$ cat src/rtl/mem_access_unit.sv
// Load/store sequencer for RAM port A: issues aligned accesses as one operation,
// splits misaligned half/word accesses into byte operations and reassembles loads.
module mem_access_unit #(
    parameter int ADDR_WIDTH = 15
) (
    input  logic                  clk,
    input  logic                  rst,
    input  logic                  req_valid,
    output logic                  req_ready,
    input  logic                  req_write,
    input  logic [1:0]            req_size,
    input  logic                  req_signed,
    input  logic [ADDR_WIDTH-1:0] req_addr,
    input  logic [31:0]           req_wdata,
    output logic                  rsp_valid,
    output logic [31:0]           rsp_rdata,
    output logic                  rsp_err,
    output logic [1:0]            ram_we,
    output logic [2:0]            ram_re,
    output logic [ADDR_WIDTH-1:0] ram_addr,
    output logic [31:0]           ram_din,
    input  logic [31:0]           ram_dout
);
    localparam logic [1:0] IDLE  = 2'd0;
    localparam logic [1:0] ISSUE = 2'd1;
    localparam logic [1:0] DRAIN = 2'd2;
    localparam logic [1:0] RESP  = 2'd3;

    logic [1:0]            state;
    logic [1:0]            cnt;
    logic [2:0]            nAcc;
    logic                  isWrite;
    logic                  isSigned;
    logic                  isSplit;
    logic [1:0]            size;
    logic [ADDR_WIDTH-1:0] baseAddr;
    logic [31:0]           wdata;
    logic [23:0]           asmBytes;

    logic                  reqSplit;
    logic [2:0]            reqN;
    logic                  srcWrite;
    logic                  srcSigned;
    logic                  srcSplit;
    logic [1:0]            srcSize;
    logic [ADDR_WIDTH-1:0] srcAddr;
    logic [31:0]           srcWdata;
    logic [1:0]            opIdx;
    logic [7:0]            opByte;
    logic [1:0]            opWe;
    logic [2:0]            opRe;
    logic [ADDR_WIDTH-1:0] opAddr;
    logic [31:0]           opDin;
    logic                  lastOp;
    logic [31:0]           loadResult;

    assign req_ready = (state == IDLE) && !rst;

    always_comb begin
        reqSplit = ((req_size == 2'b10) && req_addr[0]) ||
                   ((req_size == 2'b11) && (req_addr[1:0] != 2'b00));
        reqN = 3'd1;
        if (reqSplit) begin
            reqN = (req_size == 2'b11) ? 3'd4 : 3'd2;
        end
    end

    // The first operation is built from the live request so it can be registered
    // at the accept edge; later operations come from the latched copy.
    always_comb begin
        if (state == IDLE) begin
            srcWrite  = req_write;
            srcSigned = req_signed;
            srcSplit  = reqSplit;
            srcSize   = req_size;
            srcAddr   = req_addr;
            srcWdata  = req_wdata;
            opIdx     = 2'd0;
        end else begin
            srcWrite  = isWrite;
            srcSigned = isSigned;
            srcSplit  = isSplit;
            srcSize   = size;
            srcAddr   = baseAddr;
            srcWdata  = wdata;
            opIdx     = cnt + 2'd1;
        end
        opAddr = srcAddr + ADDR_WIDTH'(opIdx);
        case (opIdx)
            2'd0:    opByte = srcWdata[7:0];
            2'd1:    opByte = srcWdata[15:8];
            2'd2:    opByte = srcWdata[23:16];
            default: opByte = srcWdata[31:24];
        endcase
        if (srcSplit) begin
            opWe  = srcWrite ? 2'b01 : 2'b00;
            opRe  = srcWrite ? 3'b000 : 3'b001;
            opDin = {24'h0, opByte};
        end else begin
            opWe  = srcWrite ? srcSize : 2'b00;
            opRe  = srcWrite ? 3'b000 : {srcSigned, srcSize};
            opDin = srcWdata;
        end
        lastOp = (({1'b0, cnt} + 3'd1) == nAcc);
    end

    always_comb begin
        if (!isSplit) begin
            loadResult = ram_dout;
        end else if (nAcc == 3'd4) begin
            loadResult = {ram_dout[7:0], asmBytes};
        end else begin
            loadResult = {{16{isSigned & ram_dout[7]}}, ram_dout[7:0], asmBytes[7:0]};
        end
    end

    always_ff @(posedge clk or posedge rst) begin
        if (rst) begin
            state     <= IDLE;
            cnt       <= '0;
            nAcc      <= '0;
            isWrite   <= 1'b0;
            isSigned  <= 1'b0;
            isSplit   <= 1'b0;
            size      <= '0;
            baseAddr  <= '0;
            wdata     <= '0;
            asmBytes  <= '0;
            ram_we    <= '0;
            ram_re    <= '0;
            ram_addr  <= '0;
            ram_din   <= '0;
            rsp_valid <= 1'b0;
            rsp_rdata <= '0;
            rsp_err   <= 1'b0;
        end else begin
            rsp_valid <= 1'b0;
            case (state)
                IDLE: begin
                    if (req_valid && req_ready) begin
                        isWrite  <= req_write;
                        isSigned <= req_signed;
                        isSplit  <= reqSplit;
                        size     <= req_size;
                        baseAddr <= req_addr;
                        wdata    <= req_wdata;
                        nAcc     <= reqN;
                        cnt      <= '0;
                        if (req_size == 2'b00) begin
                            state     <= RESP;
                            rsp_valid <= 1'b1;
                            rsp_err   <= 1'b1;
                            rsp_rdata <= '0;
                        end else begin
                            state    <= ISSUE;
                            ram_we   <= opWe;
                            ram_re   <= opRe;
                            ram_addr <= opAddr;
                            if (opWe != 2'b00) begin
                                ram_din <= opDin;
                            end
                        end
                    end
                end
                ISSUE: begin
                    // Byte read at op k-1 is visible on ram_dout during op k.
                    if (isSplit && !isWrite) begin
                        case (cnt)
                            2'd1:    asmBytes[7:0]   <= ram_dout[7:0];
                            2'd2:    asmBytes[15:8]  <= ram_dout[7:0];
                            2'd3:    asmBytes[23:16] <= ram_dout[7:0];
                            default: ;
                        endcase
                    end
                    if (lastOp) begin
                        ram_we <= '0;
                        ram_re <= '0;
                        if (isWrite) begin
                            state     <= RESP;
                            rsp_valid <= 1'b1;
                            rsp_err   <= 1'b0;
                            rsp_rdata <= '0;
                        end else begin
                            state <= DRAIN;
                        end
                    end else begin
                        cnt      <= cnt + 2'd1;
                        ram_we   <= opWe;
                        ram_re   <= opRe;
                        ram_addr <= opAddr;
                        if (opWe != 2'b00) begin
                            ram_din <= opDin;
                        end
                    end
                end
                DRAIN: begin
                    state     <= RESP;
                    rsp_valid <= 1'b1;
                    rsp_err   <= 1'b0;
                    rsp_rdata <= loadResult;
                end
                RESP: begin
                    state <= IDLE;
                end
                default: begin
                    state <= IDLE;
                end
            endcase
        end
    end
endmodule

$ cat config.mk
export PLATFORM = asap7
export DESIGN_NAME = mem_access_unit
export DESIGN_NICKNAME = d
export VERILOG_FILES = /design/src/rtl/mem_access_unit.sv
export SDC_FILE = /design/constraint.sdc
export NUM_CORES = 1
export LEC_CHECK = 0
export BUFFER_PORTS_ARGS = -buffer_cell BUFx4_ASAP7_75t_R
export CAP_MARGIN = 0
export CORE_MARGIN = 2
export CORE_UTILIZATION = 58
export CORNER = BC
export CTS_CLUSTER_DIAMETER = 5
export DETAILED_ROUTE_END_ITERATION = 10
export GPL_ROUTABILITY_DRIVEN = 0
export PLACE_DENSITY = 0.79
export SKIP_CTS_REPAIR_TIMING = 1
export SLEW_MARGIN = 20
export SYNTH_ARGS = -nofsm -noshare
export SYNTH_HDL_FRONTEND = slang
export SYNTH_SLANG_ARGS = --single-unit
$ cat constraint.sdc
# times in ps, capacitances in fF
create_clock -name clk -period 740 [get_ports clk]
set_clock_uncertainty 15 [all_clocks]
set_input_delay 37 -clock clk [delete_from_list [all_inputs] [get_ports clk]]
set_output_delay 37 -clock clk [all_outputs]
set_load 5 [all_outputs]
==> results of run 1 <==
-- metal layers --
layer  up-vias  routed length, µm  track usage [%]
M3         887               1760             20.7
M5           0                140             3.25
M4         130                417             3.42
M6           0                  0                0
M1        3969                  -                -
M2        5935               1080             22.7
M7           -                  0                0
-- path summary, 6_finish.rpt --
check,from,to,depth (start not counted)
setup / recovery,state[0]$_DFFE_PP0P_,ram_din[7]$_DFFE_PP0P_,5
hold / removal,req_addr[10],baseAddr[10]$_DFFE_PP0P_,4
setup reg to reg,state[0]$_DFFE_PP0P_,ram_din[7]$_DFFE_PP0P_,5
hold reg to reg,ram_addr[8]$_DFFE_PP0P_,ram_addr[8]$_DFFE_PP0P_,1
max in group asynchronous,rst,rsp_rdata[31]$_DFFE_PP0P_,4
min in group asynchronous,rst,ram_addr[11]$_DFFE_PP0P_,3
-- sequential cells by signal, summed over array words and instances (netlist names), 2 cells and up --
register	flops
ram_re	3
rsp_rdata	32
wdata	32
cnt	2
nAcc	3
state	2
ram_din	32
baseAddr	15
size	2
asmBytes	24
ram_we	2
ram_addr	15
-- critical path, cell delays in order, from the launching register on --
cell and delay (ps):
DFFASRHQNx1 111, NAND2x2 122, AOI211x1 48, OA21x2 54, NAND3x2 81, OA21x2 36
-- cells by family after synthesis --
family / count (synthesis) / synth area share [%]
AO/OA/AOI/OAI: 307 / 24.5
XOR/XNOR: 10 / 1.18
AND/OR/NAND/NOR: 292 / 19.5
adder cells (fa/ha/maj): 1 / 0.150
buffers and inverters: 185 / 7.65
other: 1 / 0.0321
flip-flops: 169 / 47.0
-- power groups by stage --
stage / combinational, mW / clock [mW] / sequential [mW]
after floorplan: 1.08 / 0 / 0.707
after global placement: 1.25 / 0 / 0.749
after detailed placement: 1.26 / 0 / 0.750
after CTS: 1.26 / 0.312 / 0.743
after global routing: 1.34 / 0.322 / 0.753
final: 1.29 / 0.310 / 0.743
-- synth_stat cells (all sizes together), types with 8 or more instances --
| cell type | number | area [µm²] |
|---|---|---|
| AO32 | 30 | 3.50 |
| OR3 | 29 | 2.54 |
| NOR2 | 41 | 3.59 |
| XNOR2 | 9 | 1.44 |
| AO22 | 8 | 1.05 |
| INV | 113 | 4.96 |
| OR2 | 19 | 1.66 |
| AO21 | 60 | 5.25 |
| OAI21 | 14 | 1.63 |
| BUF | 72 | 5.48 |
| AND3 | 17 | 1.49 |
| AOI21 | 48 | 5.60 |
| AND4 | 38 | 3.88 |
| OA21 | 107 | 10.9 |
| OA211 | 27 | 3.15 |
| NAND2 | 110 | 9.62 |
| DFFASRHQN | 169 | 64.1 |
| AND2 | 33 | 2.89 |
-- stage by stage --
| step | power (mW) | util, % | instances | setup slack [ps] | instance area, µm² |
|---|---|---|---|---|---|
| 2_1_floorplan | 1.78 | - | 1133 | 104 | 144 |
| 3_3_place_gp | 2.00 | 69.1 | 1349 | 244 | 160 |
| 3_5_place_dp | 2.01 | 69.1 | 1349 | 241 | 160 |
| 4_1_cts | 2.32 | 71.7 | 1381 | 238 | 166 |
| 5_1_grt | 2.42 | 76.2 | 1524 | 210 | 176 |
| 6_report | 2.34 | 76.2 | 1524 | 228 | 176 |
-- final cells by class --
| cell class | instances | area (µm²) | area share [%] |
|---|---|---|---|
| inverters | 113 | 4.99 | 2.83 |
| clock inverters | 12 | 2.11 | 1.20 |
| flip-flops and latches | 169 | 64.1 | 36.4 |
| tie cells | 169 | 7.39 | 4.20 |
| repair buffers | 319 | 28.4 | 16.1 |
| well taps | 112 | 3.27 | 1.85 |
| clock buffers | 20 | 3.95 | 2.24 |
| multi-input cells | 610 | 62.0 | 35.2 |
==> impl_metrics.tcl, run 1 <==
set metrics [dict create \
    status "completed" \
    initial_core_util_pct 59.0 \
    syn_area_um2 136 \
    worst_pin_slew_ps 198 \
    area_delta_synth_final_pct 29.1 \
    setup_viol 0 \
    synth.distinct_cells 35 \
    dp_hpwl_mm 2.27 \
    critPathRequiredTime_ps 773 \
    dieHeight_um 19.3 \
    drc_errors 0 \
    cts_tree "done" \
    intPower_mw 1.37 \
    finalCritPeriodShare_pct 69.2 \
    yosysWarnings 1 \
    finalNetCount 1486 \
    drt_iter0_markers 254 \
    power.density_mw_per_mm2 13300 \
    crit_path_start_kind "register" \
    swShare_pct 41.5 \
    grt_max_degree 104 \
    diodes 0 \
    seq_power_share_pct 31.7 \
    rows 56 \
    combPwrFrac_pct 55.0 \
    syn_inst 965 \
    grt_pass1_vias 9254 \
    routed_wirelength_mm 3.40 \
    routed_via_density 7.17 \
    hold_ws_ps 2.04 \
    r2r_slack_ps 228 \
    rsz0062_at_grt "no" \
    tns_ps 0 \
    switchingPower_mw 0.972 \
    max_cap_viol_count 0 \
    post_drt_wl_per_cell_um 2.23 \
    core_um2 231 \
    dr.pass1.iters 4 \
    gr-total-overflow 0 \
    power_frac_clock_pct 13.3 \
    mostFrequentLayoutCell "BUFx4" \
    slew_headroom_pct 38.2 \
    fmax_mhz 1950 \
    critPathArrivalTime_ps 545 \
    fp.dieW_um 19.3 \
    critPathCaptureType "register" \
    cellLeakagePower_nw 90.5 \
    grt_pass1_wl_mm 4.93 \
    postRouteAntennaNets 0 \
    die_area_um2 374 \
    synth-seq-cells 169 \
    clock_latency_ps 64 \
    final_cell_mix "BUFx4, DFFASRHQNx1, TIEHIx1, BUFx2, INVx1" \
    fill_cells 1127 \
    seq_area_frac_synth_pct 47.0 \
    hold_viol 0 \
    clk_pin_slew_ps 16 \
    async_flop_share_pct 100 \
    cts_max_level 4 \
    grt_usage_pct 10.2 \
    period_minus_slack_ps 512 \
    cp_max_fo 53 \
    final_layout_size_suffix_gt1_share_pct 39.4 \
    cts_buffers 17 \
    slew_violations 0 \
    postSynthAreaPerCell_um2 0.141 \
    criticalPathCategory "reg -> reg" \
    clock_sinks 169 \
    clk_path_buf_depth 2 \
    hp-class "in -> reg" \
    vdd_ir_drop_max_v 0.00424 \
    pin_count 173 \
    port_buffers 172 \
    root_buffer "BUFx4" \
    synthFlopType "DFFASRHQNx1" \
    vias 10900 \
]
(Power assumes the default switching activity.)
==> run 2: changes to the inputs <==
--- a/config.mk
+++ b/config.mk
@@ -8,12 +8,12 @@
 export BUFFER_PORTS_ARGS = -buffer_cell BUFx4_ASAP7_75t_R
 export CAP_MARGIN = 0
 export CORE_MARGIN = 2
-export CORE_UTILIZATION = 58
+export CORE_UTILIZATION = 52
 export CORNER = BC
 export CTS_CLUSTER_DIAMETER = 5
 export DETAILED_ROUTE_END_ITERATION = 10
 export GPL_ROUTABILITY_DRIVEN = 0
-export PLACE_DENSITY = 0.79
+export PLACE_DENSITY = 0.75
 export SKIP_CTS_REPAIR_TIMING = 1
 export SLEW_MARGIN = 20
 export SYNTH_ARGS = -nofsm -noshare
==> constraint.sdc (replaced) <==
# times in ps, capacitances in fF
create_clock -name clk -period 430 [get_ports clk]
set_clock_uncertainty 15 [all_clocks]
set_input_delay 21.5 -clock clk [delete_from_list [all_inputs] [get_ports clk]]
set_output_delay 21.5 -clock clk [all_outputs]
set_load 5 [all_outputs]
==> impl_metrics.tcl, run 2 (same netlist as run 1, synthesis figures left out) <==
set metrics [dict create \
    status "finished with violations" \
    violations "hold timing" \
    cp_max_fo 94 \
    port_buffers 172 \
    vdd_ir_drop_max_v 0.00929 \
    mostFrequentLayoutCell "BUFx2" \
    critPathArrivalTime_ps 370 \
    drt_iter0_markers 282 \
    reg_top3 "ram_din: 32 flops, rsp_rdata: 32 flops, wdata: 32 flops" \
    routed_wirelength_mm 3.58 \
    cts_tree "done" \
    clock_sinks 169 \
    post-place-ws_ps 109 \
    grt_pass1_vias 9158 \
    criticalPathCategory "reg -> reg" \
    worst_pin_slew_ps 237 \
    root_buffer "BUFx4" \
    grt_usage_pct 9.46 \
    die_area_um2 408 \
    post_drt_wl_per_cell_um 2.13 \
    core_um2 256 \
    fill_cells 1319 \
    dr.pass1.iters 4 \
    dp_hpwl_mm 2.31 \
    rows 59 \
    vias 11400 \
    grt_max_degree 106 \
    power.density_mw_per_mm2 22300 \
    seq_area_um2 64.1 \
    drc_errors 0 \
    hold_viol 7 \
    total_power_mw 4.18 \
    grt_pass1_wl_mm 5.02 \
    hold_ws_ps -4.24 \
    rsz0062_at_grt "no" \
    period_minus_slack_ps 337 \
    gr-total-overflow 0 \
    fmax_mhz 2960 \
    slew_headroom_pct 25.9 \
    critPathRequiredTime_ps 463 \
    multi_input_area_um2 62.0 \
    routed_via_density 6.80 \
    clk_path_buf_depth 2 \
    cts_buffers 17 \
    initial_core_util_pct 53.2 \
    tns_ps 0 \
    cts_max_level 4 \
    setup_viol 0 \
    critPathCaptureType "register" \
    clock_latency_ps 66 \
    clk_pin_slew_ps 15 \
    hp-class "in -> reg" \
    postRouteAntennaNets 0 \
    dieHeight_um 20.2 \
    finalCritPeriodShare_pct 78.5 \
    slew_violations 0 \
    fp.dieW_um 20.2 \
    final_cell_mix "BUFx2, BUFx4, DFFASRHQNx1, TIEHIx1, INVx1" \
    area_delta_synth_final_pct 37.5 \
    cellLeakagePower_nw 98.9 \
    crit_path_start_kind "register" \
    diodes 0 \
    max_cap_viol_count 0 \
    final_layout_size_suffix_gt1_share_pct 45.3 \
    finalNetCount 1636 \
    pin_count 173 \
    fin_ws_ps 92.6 \
]
-- run 2: changes by cell type in the layout (fill, tap and decap cells not counted), sizes merged --
cell | previous run | this run
CKINVDC | 4 | 5
INV | 121 | 120
BUF | 339 | 489
-- run 2: path summary, 6_finish.rpt --
path                                          from                        to  slack (ps)  cells after the start
setup reg to reg              state[0]$_DFFE_PP0P_     wdata[19]$_DFFE_PP0P_          93                      7
min in group asynchronous                      rst     ram_we[1]$_DFFE_PP0P_           7                      6
hold reg to reg            ram_addr[8]$_DFFE_PP0P_   ram_addr[8]$_DFFE_PP0P_          24                      1
hold / removal                        req_addr[14]  baseAddr[14]$_DFFE_PP0P_          -4                      5
max in group asynchronous                      rst   baseAddr[3]$_DFFE_PP0P_         205                      7
setup / recovery              state[0]$_DFFE_PP0P_     wdata[19]$_DFFE_PP0P_          93                      7
-- run 2: cell type report --
cell class | count | share of cell area (%)
Clock buffer | 20 | 2.14
Tie cell | 169 | 3.94
Tap cell | 118 | 1.83
Inverter | 113 | 2.66
Multi-Input combinational cell | 610 | 33.0
Clock inverter | 12 | 1.18
Timing Repair Buffer | 469 | 21.1
Sequential cell | 169 | 34.1
-- run 2: stage by stage --
stage	std cells	cell area [µm²]	util, %
6_report	1680	188	73.2
5_1_grt	1680	188	73.2
4_1_cts	1399	167	65.2
3_5_place_dp	1367	161	62.8
3_3_place_gp	1367	161	62.8
2_1_floorplan	1133	144	-
-- run 2: report_power, final --
group,leakage (nW),switching (mW),internal (mW),total (mW)
Clock,4.79,0.258,0.283,0.540
Combinational,74.2,1.24,1.18,2.42
Sequential,19.9,0.219,1.01,1.23
Total,98.9,1.72,2.46,4.18
-- run 2: critical path: stages (launching register included) --
cell	delay (ps)
DFFASRHQNx1	49
NAND2x2	41
BUFx3	38
OR3x2	23
BUFx6f	35
OR2x2	33
BUFx2	13
OA21x2	15
-- run 2: per-layer routing --
layer  track usage [%]  vias up  wire [µm]
M7                   0        -          0
M6                   0        0          0
M5                2.87        0        130
M4                3.42      120        427
M3                18.7      831       1830
M2                21.5     6199       1180
M1                   -     4269          -
==> run 3: changes to the inputs <==
--- a/config.mk
+++ b/config.mk
@@ -5,10 +5,11 @@
 export SDC_FILE = /design/constraint.sdc
 export NUM_CORES = 1
 export LEC_CHECK = 0
+export ABC_AREA = 1
 export BUFFER_PORTS_ARGS = -buffer_cell BUFx4_ASAP7_75t_R
 export CAP_MARGIN = 0
 export CORE_MARGIN = 2
-export CORE_UTILIZATION = 52
+export CORE_UTILIZATION = 53
 export CORNER = BC
 export CTS_CLUSTER_DIAMETER = 5
 export DETAILED_ROUTE_END_ITERATION = 10
==> constraint.sdc (replaced) <==
# times in ps, capacitances in fF
create_clock -name clk -period 280 [get_ports clk]
set_clock_uncertainty 15 [all_clocks]
set_input_delay 14 -clock clk [delete_from_list [all_inputs] [get_ports clk]]
set_output_delay 14 -clock clk [all_outputs]
set_load 5 [all_outputs]
==> impl_metrics.tcl, run 3 <==
set metrics [dict create \
    status "finished with violations" \
    violations "hold timing" \
    final_cell_mix "BUFx2, BUFx4, DFFASRHQNx1, TIEHIx1, INVx1" \
    drc_errors 0 \
    hold_viol 37 \
    rows 61 \
    critPathArrivalTime_ps 312 \
    rsz0062_at_grt "yes" \
    clock_latency_ps 66 \
    grt_max_degree 100 \
    port_buffers 172 \
    dr.pass1.iters 5 \
    synth_top_area_share_pct 43.6 \
    utilization_pct 74.8 \
    r2r_cells 8 \
    area_delta_synth_final_pct 39.1 \
    cts_max_level 4 \
    die_area_um2 426 \
    finalCritPeriodShare_pct 99.6 \
    fmax_mhz 3590 \
    synthFlopType "DFFASRHQNx1" \
    clock_sinks 169 \
    whs_path_depth 5 \
    grt_pass1_wl_mm 5.19 \
    crit_path_start_kind "register" \
    critPathCaptureType "register" \
    cpMaxStageDelayCell "DFFASRHQNx1" \
    diodes 0 \
    max_cap_viol_count 0 \
    mostFrequentLayoutCell "BUFx2" \
    async_flop_share_pct 100 \
    reg_top3 "ram_din: 32 flops, rsp_rdata: 32 flops, wdata: 32 flops" \
    drt_iter0_markers 327 \
    yosys.cell_count.top_type "DFFASRHQNx1" \
    slew_violations 0 \
    cts_tree "done" \
    synth_area_leaders "DFFASRHQNx1, AO21x1, NOR2x1, OAI21x1, NAND2x1" \
    dp_hpwl_mm 2.56 \
    vdd_ir_drop_max_v 0.0174 \
    setup_viol 0 \
    period_minus_slack_ps 279 \
    clk_pin_slew_ps 17 \
    cellLeakagePower_nw 102 \
    cp_top_family "buffers and inverters" \
    root_buffer "BUFx4" \
    grt_usage_pct 9.37 \
    cpMostUsedCell "OAI21x1" \
    critPathRequiredTime_ps 313 \
    syn_inst 1055 \
    cp_num_cells 8 \
    vias 12000 \
    synth_top_cell_by_area "DFFASRHQNx1" \
    slew_headroom_pct 47.0 \
    synth.distinct_cells 33 \
    final_layout_size_suffix_gt1_share_pct 37.5 \
    cp_max_fo 27 \
    hold_ws_ps -13.6 \
    worst_pin_slew_ps 170 \
    syn_area_um2 147 \
    path_cells "BUFx3 > INVx1 > NOR2x2 > BUFx6f > OAI21x1 > BUFx2 > AO21x1 > OAI21x1" \
    gr-total-overflow 0 \
    initial_core_util_pct 53.8 \
    clk_path_buf_depth 2 \
    postSynthAreaPerCell_um2 0.139 \
    routed_wirelength_mm 3.68 \
    hp-class "in -> reg" \
    criticalPathCategory "reg -> reg" \
    postRouteAntennaNets 0 \
    max_stage_delay_ps 53 \
    critPathBufInv 4 \
    seq_area_frac_synth_pct 43.6 \
    synth_common_cells "DFFASRHQNx1, INVx1, AO21x1, NOR2x1, OAI21x1" \
    pin_count 173 \
    post_drt_wl_per_cell_um 2.00 \
    finalNetCount 1798 \
    power.density_mw_per_mm2 33600 \
    synth-seq-cells 169 \
    core_um2 273 \
    yosysWarnings 1 \
    cts_buffers 17 \
    routed_via_density 6.48 \
    post-route-cell-area_um2 204 \
    fp.dieW_um 20.6 \
    dieHeight_um 20.6 \
    grt_pass1_vias 9623 \
    placed_area_um2 175 \
]
run 3: per-layer routing:
metal  up-vias  wire length (µm)  track usage, %
M4         125               377            3.33
M6           0                 0               0
M5           0               142            3.51
M2        6570              1240            21.1
M3         729              1920            18.2
M1        4546                 -               -
M7           -                 0               0
run 3: worst paths after layout:
path / endpoint / start / slack, ps
setup / recovery: rsp_rdata[31]$_DFFE_PP0P_ / state[0]$_DFFE_PP0P_ / 1
hold / removal: baseAddr[4]$_DFFE_PP0P_ / req_addr[4] / -14
setup reg to reg: rsp_rdata[31]$_DFFE_PP0P_ / state[0]$_DFFE_PP0P_ / 1
hold reg to reg: rsp_rdata[25]$_DFFE_PP0P_ / rsp_rdata[25]$_DFFE_PP0P_ / 23
max in group asynchronous: baseAddr[11]$_DFFE_PP0P_ / rst / 124
min in group asynchronous: ram_re[2]$_DFFE_PP0P_ / rst / 17
run 3: cell families after synthesis:
logic type / Yosys count / synth area share, %
other cells: 1 / 0.0298
fa+ha+maj: 1 / 0.139
simple gates: 323 / 21.8
xor+xnor: 10 / 1.10
buf+inv: 219 / 8.96
flops: 169 / 43.6
compound gates: 332 / 24.3
run 3: cell type report:
| type | count | area [µm²] |
|---|---|---|
| multi-input cells | 666 | 69.9 |
| fillers | 1370 | 68.8 |
| flip-flops and latches | 169 | 64.1 |
| repair buffers | 536 | 45.7 |
| tie cells | 169 | 7.39 |
| inverters | 152 | 6.85 |
| clock buffers | 18 | 3.60 |
| well taps | 122 | 3.56 |
| clock inverters | 14 | 3.19 |
run 3: power breakdown:
| group | leakage (nW) | internal, mW | switching [mW] |
|---|---|---|---|
| Sequential | 19.1 | 1.49 | 0.322 |
| Combinational | 78.3 | 1.80 | 2.43 |
| Clock | 4.66 | 0.404 | 0.413 |
run 3: worst min-delay path: stages:
cell and delay, ps:
BUFx2 10, BUFx4 17, BUFx2 13, AO21x1 14
BUFx2 12
run 3: stage by stage:
step           setup slack (ps)  std cells  TNS [ps]  power, mW
3_3_place_gp               7.63       1503         0       5.74
5_1_grt                   -2.03       1846     -5.16       7.10
6_report                   1.22       1846         0       6.87
4_1_cts                    1.97       1535         0       6.59
3_5_place_dp               5.90       1503         0       5.78
2_1_floorplan             -41.0       1223      -262       5.10
